<file path="config.mk">
export PLATFORM = asap7
export DESIGN_NAME = uart_tx_ctrl
export DESIGN_NICKNAME = d
export VERILOG_FILES = /design/src/rtl/uart_tx_ctrl.sv
export SDC_FILE = /design/constraint.sdc
export NUM_CORES = 1
export LEC_CHECK = 0
export BUFFER_PORTS_ARGS = -buffer_cell BUFx2_ASAP7_75t_R
export CAP_MARGIN = 20
export CORE_MARGIN = 1.2
export CORE_UTILIZATION = 52
export CORNER = BC
export CTS_CLUSTER_DIAMETER = 40
export DETAILED_ROUTE_END_ITERATION = 16
export PLACE_DENSITY = 0.83
export SLEW_MARGIN = 20
export SYNTH_ARGS = -nofsm -noshare
export SYNTH_HDL_FRONTEND = slang
export SYNTH_SLANG_ARGS = --single-unit
</file>
<file path="constraint.sdc">
# times in ps, capacitances in fF
create_clock -name clk_ctl -period 200 [get_ports clk_ctl]
set_clock_uncertainty 10 [all_clocks]
set_input_delay 50 -clock clk_ctl [delete_from_list [all_inputs] [get_ports clk_ctl]]
set_output_delay 50 -clock clk_ctl [all_outputs]
set_load 5 [all_outputs]
</file>
<file path="src/rtl/uart_tx_ctrl.sv">
// UART transmit frame controller: sequences start, serializer-driven data,
// optional parity and stop bits around an external 8-bit serializer.
module uart_tx_ctrl (
    input  logic       clk_ctl,
    input  logic       rst_ctl,
    input  logic [7:0] p_data_ctl,
    input  logic       data_valid_ctl,
    input  logic       par_en_ctl,
    input  logic       par_typ_ctl,
    input  logic       ser_done_ctl,
    input  logic       ser_data_ctl,
    output logic       ser_en_ctl,
    output logic [7:0] p_data_ser_ctl,
    output logic       tx_out_ctl,
    output logic       busy_ctl,
    output logic       err_ctl
);

    localparam logic [2:0] S_IDLE   = 3'd0;
    localparam logic [2:0] S_START  = 3'd1;
    localparam logic [2:0] S_DATA   = 3'd2;
    localparam logic [2:0] S_PARITY = 3'd3;
    localparam logic [2:0] S_STOP   = 3'd4;

    // Watchdog value seen in the last DATA cycle it tolerates (the 9th).
    localparam logic [3:0] WDOG_LAST = 4'd8;

    logic [2:0] state_q,   state_d;
    logic [7:0] data_q,    data_d;
    logic       par_en_q,  par_en_d;
    logic       par_bit_q, par_bit_d;
    logic [3:0] wdog_q,    wdog_d;
    logic       load_s;
    logic       err_s;

    // Even parity is the XOR of the byte; odd parity inverts it.
    function automatic logic parity_f(input logic [7:0] d, input logic odd);
        return (^d) ^ odd;
    endfunction

    // Next-state, frame latching and watchdog logic.
    always_comb begin
        state_d   = state_q;
        data_d    = data_q;
        par_en_d  = par_en_q;
        par_bit_d = par_bit_q;
        wdog_d    = 4'd0;
        load_s    = 1'b0;
        err_s     = 1'b0;
        case (state_q)
            S_IDLE: begin
                if (data_valid_ctl) begin
                    load_s  = 1'b1;
                    state_d = S_START;
                end else begin
                    state_d = S_IDLE;
                end
            end
            S_START: begin
                state_d = S_DATA;
            end
            S_DATA: begin
                wdog_d = wdog_q + 4'd1;
                if (ser_done_ctl) begin
                    state_d = par_en_q ? S_PARITY : S_STOP;
                end else if (wdog_q == WDOG_LAST) begin
                    err_s   = 1'b1;
                    state_d = S_IDLE;
                end else begin
                    state_d = S_DATA;
                end
            end
            S_PARITY: begin
                state_d = S_STOP;
            end
            S_STOP: begin
                // Back-to-back frames: a byte offered during STOP starts at once.
                if (data_valid_ctl) begin
                    load_s  = 1'b1;
                    state_d = S_START;
                end else begin
                    state_d = S_IDLE;
                end
            end
            default: begin
                state_d = S_IDLE;
            end
        endcase
        if (load_s) begin
            data_d    = p_data_ctl;
            par_en_d  = par_en_ctl;
            par_bit_d = parity_f(p_data_ctl, par_typ_ctl);
        end else begin
            data_d    = data_q;
        end
    end

    // State and latched-frame registers.
    always_ff @(posedge clk_ctl or negedge rst_ctl) begin
        if (!rst_ctl) begin
            state_q   <= S_IDLE;
            data_q    <= 8'h00;
            par_en_q  <= 1'b0;
            par_bit_q <= 1'b0;
            wdog_q    <= 4'd0;
        end else begin
            state_q   <= state_d;
            data_q    <= data_d;
            par_en_q  <= par_en_d;
            par_bit_q <= par_bit_d;
            wdog_q    <= wdog_d;
        end
    end

    // Line level and status decoded from the state.
    always_comb begin
        tx_out_ctl = 1'b1;
        case (state_q)
            S_IDLE:   tx_out_ctl = 1'b1;
            S_START:  tx_out_ctl = 1'b0;
            S_DATA:   tx_out_ctl = ser_data_ctl;
            S_PARITY: tx_out_ctl = par_bit_q;
            S_STOP:   tx_out_ctl = 1'b1;
            default:  tx_out_ctl = 1'b1;
        endcase
    end

    assign ser_en_ctl     = (state_q == S_START) || (state_q == S_DATA);
    assign busy_ctl       = (state_q != S_IDLE);
    assign err_ctl        = err_s;
    assign p_data_ser_ctl = data_q;

endmodule

</file>
# After elaboration in Yosys (flattened, before gate mapping)
# Cells that the tools add are included.
[word_totals]
latchBits = 0
mem_bits_rw = 0
register_bits = 17
rom_bits = 0
out_inout_bits = 12
wordCells = 29
memories = 0
[classes]
n_bitwise = 1
addsub = 1
shift = 0
n_mul = 0
reduce_logical = 5
n_lt_le_gt_ge = 0
div_mod_pow = 0
n_eq_ne = 5
muxes = 12
[ops]
columns = ["cell", "count"]
rows = [
  ["3-bit case mux with 4 select lines", 1],
  ["8-bit parity", 1],
  ["3-bit by 2-bit == test with 1-bit output, second input constant", 2],
  ["1-bit two-way mux", 6],
  ["3-bit two-way mux", 2],
  ["4-bit by 1-bit adder with 4-bit output, second input constant", 1],
  ["4-bit == test, second input constant", 1],
  ["4-bit two-way mux", 1],
  ["3-bit by 1-bit == test with 1-bit output, second input constant", 1],
  ["3-bit == test, second input constant", 1],
  ["3-bit logical NOT", 1],
  ["1-bit case mux with 3 select lines", 1],
  ["3-bit nonzero test", 1],
  ["2-bit two-way mux", 1],
  ["2-bit OR reduction", 1],
  ["1-bit logical OR", 1],
  ["1-bit XOR", 1],
]

# Depth between registers and ports, before layout
# Gate-level depths: netlist (run 1).
[logic_depth]
ltp_word = 4
depth_mapped = 5
depth_no_buf = 5

# Least setup slack after synthesis (run 1)
# No wires, ideal clock.
[synth_path]
path_type = "register to output"
from = "reg state_q[1]"
to = "out err_ctl"
t_arrival_ps = 127.8
path_stages_with_launch = 4
t_required_ps = 140.0
n_path_buf = 0
setup_slack_ps = 12.2
path_cell_list = "DFFASRHQNx1 > INVx1 > AND3x1 > AND2x2"
[synth_between]
elab_chain_cells = 2
[synth_rtl]
columns = ["item", "line", "source"]
rows = [
  ["start: declaration", "28", "logic [2:0] state_q, state_d;"],
  ["start signal: assignment", "107", "state_q <= state_d;"],
  ["3-bit by 2-bit == test with 1-bit output", "50", "case (state_q)"],
  ["1-bit two-way mux", "50", ""],
  ["end: declaration", "16", "output logic err_ctl"],
]
# Every way passes these cells.

# Worst setup path after layout (run 1)
[layout_path]
from = "reg state_q[1]"
to = "out ser_en_ctl"
[layout_between]
elab_chain_cells = 2
[layout_rtl]
columns = ["item", "line", "source"]
rows = [
  ["3-bit by 1-bit == test with 1-bit output or 3-bit by 2-bit == test with 1-bit output (tied branches)", "128", "assign ser_en_ctl = (state_q == S_START) || (state_q == S_DATA);"],
  ["1-bit logical OR *", "128", ""],
  ["end: declaration", "12", "output logic ser_en_ctl,"],
]
# Mark *: on every way between the ends. The rest lies on a longest branch, timed or not.

==> run metrics, run 1 <==
die width 7.42 µm; maximum vdd ir drop 15.8 mV; layout filler cell count 145; die area between 50 and 60 µm²; Req. time, crit path 140 ps; R2R depth 5; largest net degree at the start of global routing 21; Final Max Tran Viols 0; mean post-synth cell area 0.151 µm²; count leader, synth DFFASRHQNx1; part of the Yosys area used for sequential elements 49.1%; Slew headroom 82.6%; Seq cells post-synth 17; wire length per cell approximately 1.3 µm; DR vias 933; hpwl dp 176 µm; Hold Buf Count CTS 0; violated checks setup timing; DP Cell Count 169; TritonCTS Sinks 17; min Tclk post-route 212 ps; HP Class input pin to asynchronous set/reset pin; port bufs 26; leakage 9.38 nW; Tcrit/Tclk final 106%; top-area cell type share of the netlist area between 40% and 50%; drt pass-1 iters 2; mapped cell area between 10 and 15 µm²; num ports 27; dominant cell type by area after synthesis DFFASRHQNx1; vias in the first global route 969; FF-to-FF End p_data_ser_ctl[0]$_DFFE_PN0P_; Final ANT Viol Nets 0; worst skew pair latency 32 ps; CP Launch Type flop; RSZ-0062 raised after global routing true; initial DRC count 26; Reg clk slew, reported paths around 20 ps; Die Ht 7.42 µm; Starting Density 54.3%; CP max FO 4; Final setup viols 3; top cells by count, synth DFFASRHQNx1 (17), INVx1 (13), NOR2x1 (11); Final WS setup -12.2 ps; r2r startpoint state_q[0]$_DFF_PN0_; setup slack, reg-to-reg between 30 and 40 ps; share of layout cells above drive strength 1 a little over two fifths; CTS buffer count 3; routed vias/inst 5.18; Mapped Cells 87; status finished, violations left; DRT Wirelength 229 µm; Arrival @ worst endpoint 152 ps; total grt overflow 0; Final Hold Vio Count 0; all-layer global routing usage ~5.3%; Main synth FF type DFFASRHQNx1; CTS H-tree lvls 1; Peak Freq 4710 MHz; CTS tree done; Synth Warn # 1; Least-Margin Pin Slew 55.5 ps; largest cells by area after synthesis DFFASRHQNx1 (49%), NOR2x1 (7.3%), AO21x1 (6.7%); fraction of registers with async set/reset 100%; CTS Buffer Depth 2; DRC Markers 0; kind of end point of the critical path output port; final cell count without fillers 180; final core occ 75.7%; Max Cap Viol 0; Layout area overhead 39.3%; core area 24.1 µm²; Clk Tree Root Cell BUFx2; Synth cell types 20; row count 18; antenna fix cells 0; PD cells ~40000 nW/µm²; Routability Congestion around 0.5; critical path class flop to output port; Net count, final 160; first-pass GRT wire length 393 µm
[routing by layer]
| layer | share of wire (%) | wire length (µm) | GRT usage, % |
|---|---|---|---|
| M7 | 0 | 0 | 0 |
| M6 | 0 | 0 | 0 |
| M5 | 4.4 | 10 | 2.08 |
| M4 | 11 | 26 | 2.53 |
| M3 | 48 | 111 | 10.8 |
| M2 | 35 | 80 | 10.7 |
[placed cells by master, fill, tap and decap left out]
master / instances
BUFx3: 15
TIEHIx1: 17
OR3x1: 1
AND2x4: 1
AND5x1: 1
INVx2: 1
NOR2x1: 11
NAND2x1: 2
OAI21x1: 2
DFFASRHQNx1: 17
BUFx6f: 3
AO33x2: 1
AND2x2: 5
AO21x2: 1
XNOR2x1: 3
XOR2x2: 4
AO21x1: 10
INVx1: 12
XNOR2x2: 4
OAI22x1: 2
BUFx2: 26
AND3x1: 5
[critical path, stage by stage (launching register included)]
cell and delay, ps:
DFFASRHQNx1 48, BUFx3 20, XOR2x2 25, AND2x4 14, BUFx6f 13
[registers in the layout, indices dropped and copies added (netlist names)]
register,flops
par_en_q,1
wdog_q,4
p_data_ser_ctl,8
state_q,3
par_bit_q,1
[metrics by stage]
stage	TNS (ps)	hold slack (ps)	cell area [µm²]	worst slack, ps	power (W)
finish	-27.8	11.1	18.3	-12.2	0.000733
global route	-49.6	10.2	18.3	-17.8	0.000761
CTS	-33.4	11.4	18.2	-14.0	0.000731
detailed placement	0	39.6	17.1	2.92	0.000622
global placement	0	38.9	17.1	3.77	0.000618
floorplan	0	23.1	13.8	12.2	0.000525
[cell families (layout without fill, tap and decap cells)]
family | Yosys count | in the layout | share of synthesized area (%)
AOI/OAI and AO/OA | 16 | 16 | 12.6
buffers and inverters | 16 | 57 | 6.67
and+or+nand+nor | 26 | 26 | 17.6
other | 1 | 17 | 0.333
DFF | 17 | 17 | 49.1
xor gates and xnor gates | 11 | 11 | 13.8
[worst max-delay path by stage]
stage                               startpoint         end  slack [ps]  depth (start not counted)
after CTS                 state_q[1]$_DFF_PN0_  ser_en_ctl         -14                          4
after global placement            ser_done_ctl     err_ctl           4                          5
after global routing      state_q[1]$_DFF_PN0_  ser_en_ctl         -18                          4
after detailed placement          ser_done_ctl     err_ctl           3                          5
final                     state_q[1]$_DFF_PN0_  ser_en_ctl         -12                          4
after floorplan           state_q[1]$_DFF_PN0_     err_ctl          12                          3
[power by group]
part,total [W],switching [W],internal [W]
Sequential,0.000231,0.0000442,0.000186
Combinational,0.000438,0.000217,0.000221
Clock,0.0000646,0.0000379,0.0000267
[timing repair]
action / 4_1_cts / 5_1_grt
setup endpoints to repair: 3 / 4
setup buffers: 6 / 1
pin swaps: 4 / 3
resized for setup: 10 / 0
[layout make-up]
type	instances	area, µm²	share of cell area, %
clock buffer	4	0.292	1.59
inverter	13	0.583	3.19
multi-input combinational	53	5.82	31.8
sequential	17	6.44	35.2
tap	36	1.05	5.74
tie	17	0.744	4.07
timing repair buffer	40	3.35	18.3
Note: power is estimated with default switching activity, not from simulation.
==> run 2: changes to the inputs <==
REMOVE_ABC_BUFFERS = 1   (was unset)
==> run metrics, run 2 (same netlist as run 1, synthesis figures left out) <==
wire length per cell 1.35 µm (+5.8%); worst skew pair latency 32 ps (about the same); CP max FO 4 (unchanged); antenna fix cells 0 (unchanged); crit path from state_q[1]$_DFF_PN0_; core area 24.1 µm² (unchanged); Layout area overhead 42.7%; Reg clk slew, reported paths 20 ps (about the same); CTS Buffer Depth 2 (unchanged); CTS H-tree lvls 1 (unchanged); Req. time, crit path 140 ps (about the same); Max Cap Viol 0 (unchanged); Hold Slack 11.2 ps (+0.128 ps); CP Launch Type flop; Slew headroom 82.4% (-0.29 points); row count 18 (unchanged); first-pass GRT wire length 420 µm (+6.9%); largest net degree at the start of global routing 21 (unchanged); num ports 27 (unchanged); Final Max Tran Viols 0 (unchanged); Final setup viols 4 (+1); Tcrit/Tclk final 107% (+0.89 points); HP Class input pin to asynchronous set/reset pin; Final ANT Viol Nets 0 (unchanged); violated checks setup timing; port bufs 26 (unchanged); leakage 9.95 nW (+6.1%); RSZ-0062 raised after global routing true; maximum vdd ir drop 18.1 mV (+14%); total grt overflow 0 (unchanged); M4 WL 19 µm (-27%); all-layer global routing usage 5.73% (+0.39 points); vias in the first global route 1002 (+3.4%); Final WS setup -14.0 ps (-1.79 ps); min Tclk post-route 214 ps (+1.79 ps); DRC Markers 0 (unchanged); Setup crit end ser_en_ctl; Least-Margin Pin Slew 56.5 ps (+0.937 ps); r2r startpoint state_q[0]$_DFF_PN0_; initial DRC count 34 (+31%); TritonCTS Sinks 17 (unchanged); PD cells 40100 nW/µm² (about the same); commonest non-fill, non-tap cell in the layout BUFx2; M2 WL 87 µm (+8.8%); Starting Density 54.3% (unchanged); max reg flops 8 (unchanged); Clk Tree Root Cell BUFx2; CTS tree done; FF-to-FF End par_bit_q$_DFFE_PN0P_; Routability Congestion 0.465 (-6.9%); DRT Wirelength 249 µm (+8.7%); routed vias/inst 5.08 (-2.1%); CTS buffer count 3 (unchanged); M3 Wirelength 127 µm (+14%); most frequent cells in the layout BUFx2 (26), BUFx3 (20), DFFASRHQNx1 (17), TIEHIx1 (17), INVx1 (12); final core occ 77.5% (+1.8 points); status finished, violations left; share of layout cells above drive strength 1 44.3% (+1.9 points); Final Hold Vio Count 0 (unchanged); R2R depth 6 (+1); hpwl dp 186 µm (+5.5%); critical path class flop to output port; Net count, final 165 (+3.1%); Arrival @ worst endpoint 154 ps (+2 ps); die width 7.42 µm (unchanged); DR vias 939 (+0.64%); setup slack, reg-to-reg 20 ps (-12 ps); kind of end point of the critical path output port; Die Ht 7.42 µm (unchanged); Peak Freq 4670 MHz (-0.83%); die area 55.1 µm² (unchanged); drt pass-1 iters 2 (unchanged)
## run 2: cell type report
cell class | instances | area (µm²)
Multi-Input combinational cell | 53 | 5.82
Inverter | 13 | 0.583
Tap cell | 36 | 1.05
Tie cell | 17 | 0.744
Fill cell | 133 | 5.42
Timing Repair Buffer | 45 | 3.79
Sequential cell | 17 | 6.44
Clock buffer | 4 | 0.292
## run 2: power by group
group          switching (W)  internal [W]
Clock              0.0000391     0.0000267
Combinational       0.000223      0.000232
Sequential         0.0000447      0.000186
Total               0.000306      0.000445
## run 2: worst min-delay path by stage
stage / from / endpoint
after floorplan: rst_ctl / p_data_ser_ctl[0]$_DFFE_PN0P_
after global placement: wdog_q[2]$_DFF_PN0_ / wdog_q[2]$_DFF_PN0_
after detailed placement: wdog_q[2]$_DFF_PN0_ / wdog_q[2]$_DFF_PN0_
after CTS: rst_ctl / p_data_ser_ctl[2]$_DFFE_PN0P_
after global routing: rst_ctl / p_data_ser_ctl[4]$_DFFE_PN0P_
final: rst_ctl / p_data_ser_ctl[4]$_DFFE_PN0P_
## run 2: per-stage QoR
step | std cells | setup TNS, ps | total power, W | worst slack (ps) | area (µm²)
final | 185 | -39.4 | 0.000751 | -14.0 | 18.7
after detailed placement | 169 | 0 | 0.000623 | 3.22 | 17.1
after global routing | 185 | -59.6 | 0.000779 | -18.6 | 18.7
after global placement | 169 | 0 | 0.000617 | 4.48 | 17.1
after CTS | 183 | -35.8 | 0.000746 | -13.0 | 18.5
after floorplan | 100 | 0 | 0.000513 | 12.1 | 13.5
## run 2: critical path, cell delays in order, from the launching register on
cell and delay, ps:
DFFASRHQNx1 49, BUFx3 20, XOR2x2 25, AND2x4 14, BUFx6f 13
## run 2: what timing repair did
item / CTS / global route
pin swaps: 6 / 3
setup buffers: 10 / 2
endpoints found under the setup margin: 4 / 4
gates resized for setup: 10 / 0
hold buffers: 0 / 0
## run 2: per-layer routing
metal,GRT usage (%),share of wire [%],up-vias
M4,2.03,7.6,17
M7,0,0,-
M3,11.9,51,53
M6,0,0,0
M2,11.3,35,494
M5,2.75,5.6,0
M1,-,-,375
==> run 3: changes to the inputs <==
BUFFER_PORTS_ARGS = -buffer_cell BUFx4_ASAP7_75t_R   (was -buffer_cell BUFx2_ASAP7_75t_R)
==> run metrics, run 3 (same netlist as run 1, synthesis figures left out) <==
DRC Markers 0 (unchanged); antenna fix cells 0 (unchanged); row count 18 (unchanged); cell family with most CP delay flip-flops; R2R depth 6 (unchanged); Final ANT Viol Nets 0 (unchanged); status finished, violations left; Final Hold Vio Count 0 (unchanged); Hold Buf Count CTS 0 (unchanged); layout filler cell count 135 (+1.5%); Routability Congestion 0.467 (+0.52%); TritonCTS Sinks 17 (unchanged); TNS Setup -40.2 ps (-0.781 ps); Req. time, crit path 140 ps (about the same); DRT Wirelength 244 µm (-2.0%); hpwl dp 191 µm (+2.9%); die width 7.42 µm (unchanged); kind of end point of the critical path output port; part of the power in registers 29.6% (-1.2 points); RSZ-0062 raised after global routing true; CTS tree done; total power 0.000776 W (+3.3%); share of layout cells above drive strength 1 44.3% (unchanged); critical path class flop to output port; HP Class input pin to asynchronous set/reset pin; Net count, final 165 (unchanged); most frequent cells in the layout BUFx4 (22), BUFx3 (18), DFFASRHQNx1 (17), TIEHIx1 (17), INVx1 (12); initial DRC count 18 (-47%); Slew headroom 86.7% (+4.3 points); maximum vdd ir drop 21.0 mV (+16%); violated checks setup timing; routed vias/inst 5.09 (+0.21%); Reg clk slew, reported paths 21 ps (about the same); P_sw 0.000304 W (-0.74%); Die Ht 7.42 µm (unchanged); Starting Density 54.3% (unchanged); first-pass GRT wire length 427 µm (+1.7%); CP Launch Type flop; Power Internal 0.000472 W (+6.0%); num ports 27 (unchanged); Peak Freq 4710 MHz (+0.79%); wire length per cell 1.32 µm (-2.0%); clock power share 8.4% (-0.4 points); Arrival @ worst endpoint 152 ps (-2 ps); combinational share of power 62.0% (+1.5 points); max reg flops 8 (unchanged); Layout area overhead 48.4%; CP max stage delay 48 ps (about the same); CP Cell Sequence BUFx3 > XOR2x2 > AND2x4 > BUFx6f; FF-to-FF End p_data_ser_ctl[7]$_DFFE_PN0P_; Sw Ratio 39.2% (-1.6 points); DR vias 941 (+0.21%); Buf/Inv on CP 2 (unchanged); drt pass-1 iters 2 (unchanged); DP Worst Slack -0.370 ps (-3.59 ps); PD cells 39800 nW/µm² (-0.76%); Tcrit/Tclk final 106% (-0.84 points); CTS H-tree lvls 1 (unchanged); CP max-delay cell DFFASRHQNx1; port bufs 26 (unchanged); commonest non-fill, non-tap cell in the layout BUFx4; vias in the first global route 997 (-0.50%); CTS buffer count 3 (unchanged); placed cell area 18.1 µm² (+5.4%); largest net degree at the start of global routing 21 (unchanged); Final WS setup -12.3 ps (+1.68 ps); post-route cell area 19.5 µm² (+4.1%); Hold Slack 8.50 ps (-2.72 ps); core area 24.1 µm² (unchanged); CTS Buffer Depth 2 (unchanged); setup slack, reg-to-reg 23 ps (+3 ps); Final setup viols 4 (unchanged); Least-Margin Pin Slew 42.6 ps (-13.8 ps); Clk Tree Root Cell BUFx2; Final Max Tran Viols 0 (unchanged); all-layer global routing usage 5.75% (+0.015 points); r2r startpoint state_q[1]$_DFF_PN0_; worst skew pair latency 32 ps (about the same); total grt overflow 0 (unchanged); die area 55.1 µm² (unchanged); leakage 10.7 nW (+7.4%); Max Cap Viol 0 (unchanged); CP max FO 3 (-1); min Tclk post-route 212 ps (-1.68 ps)
## run 3: cell count changes in the layout (fill, tap and decap cells not counted)
cell and delta:
BUFx2 -22, BUFx3 -2, BUFx4 +22, BUFx6f +2
## run 3: per-layer routing
layer / vias up / GRT usage [%] / routed length, µm
M1: 374 / - / -
M2: 503 / 11.5 / 85
M3: 51 / 12.0 / 124
M4: 13 / 2.53 / 23
M5: 0 / 1.86 / 10
M6: 0 / 0 / 0
M7: - / 0 / 0
## run 3: repair_timing
item / CTS / global route
gates cloned: 0 / 0
endpoints found under the setup margin: 4 / 4
setup buffers: 8 / 2
gates resized for setup: 10 / 0
pin swaps: 3 / 3
## run 3: worst max path at each step
| stage | slack, ps | end | startpoint | cells after the start |
|---|---|---|---|---|
| floorplan | 12 | err_ctl | state_q[1]$_DFF_PN0_ | 3 |
| global placement | 1 | err_ctl | ser_done_ctl | 5 |
| detailed placement | -0.4 | err_ctl | ser_done_ctl | 5 |
| CTS | -12 | tx_out_ctl | state_q[0]$_DFF_PN0_ | 4 |
| global route | -16 | tx_out_ctl | state_q[0]$_DFF_PN0_ | 4 |
| finish | -12 | ser_en_ctl | state_q[1]$_DFF_PN0_ | 4 |
## run 3: power groups by stage
stage	Clock (W)	Sequential [W]	Combinational (W)
2_1_floorplan	0	0.000242	0.000271
3_3_place_gp	0	0.000235	0.000417
3_5_place_dp	0	0.000236	0.000423
4_1_cts	0.0000653	0.000230	0.000478
5_1_grt	0.0000683	0.000234	0.000502
6_report	0.0000650	0.000230	0.000481
## run 3: cell type report
type	instances	area [µm²]	share of cell area, %
Clock buffer	4	0.292	1.50
Inverter	13	0.583	2.99
Multi-Input combinational cell	53	5.82	29.9
Sequential cell	17	6.44	33.1
Tap cell	36	1.05	5.39
Tie cell	17	0.744	3.82
Timing Repair Buffer	45	4.55	23.4
## run 3: metrics by stage
step                utilization (%)  std cells
global route                   80.7        185
floorplan                         -        100
detailed placement             74.8        171
CTS                            80.0        183
finish                         80.7        185
global placement               74.8        171
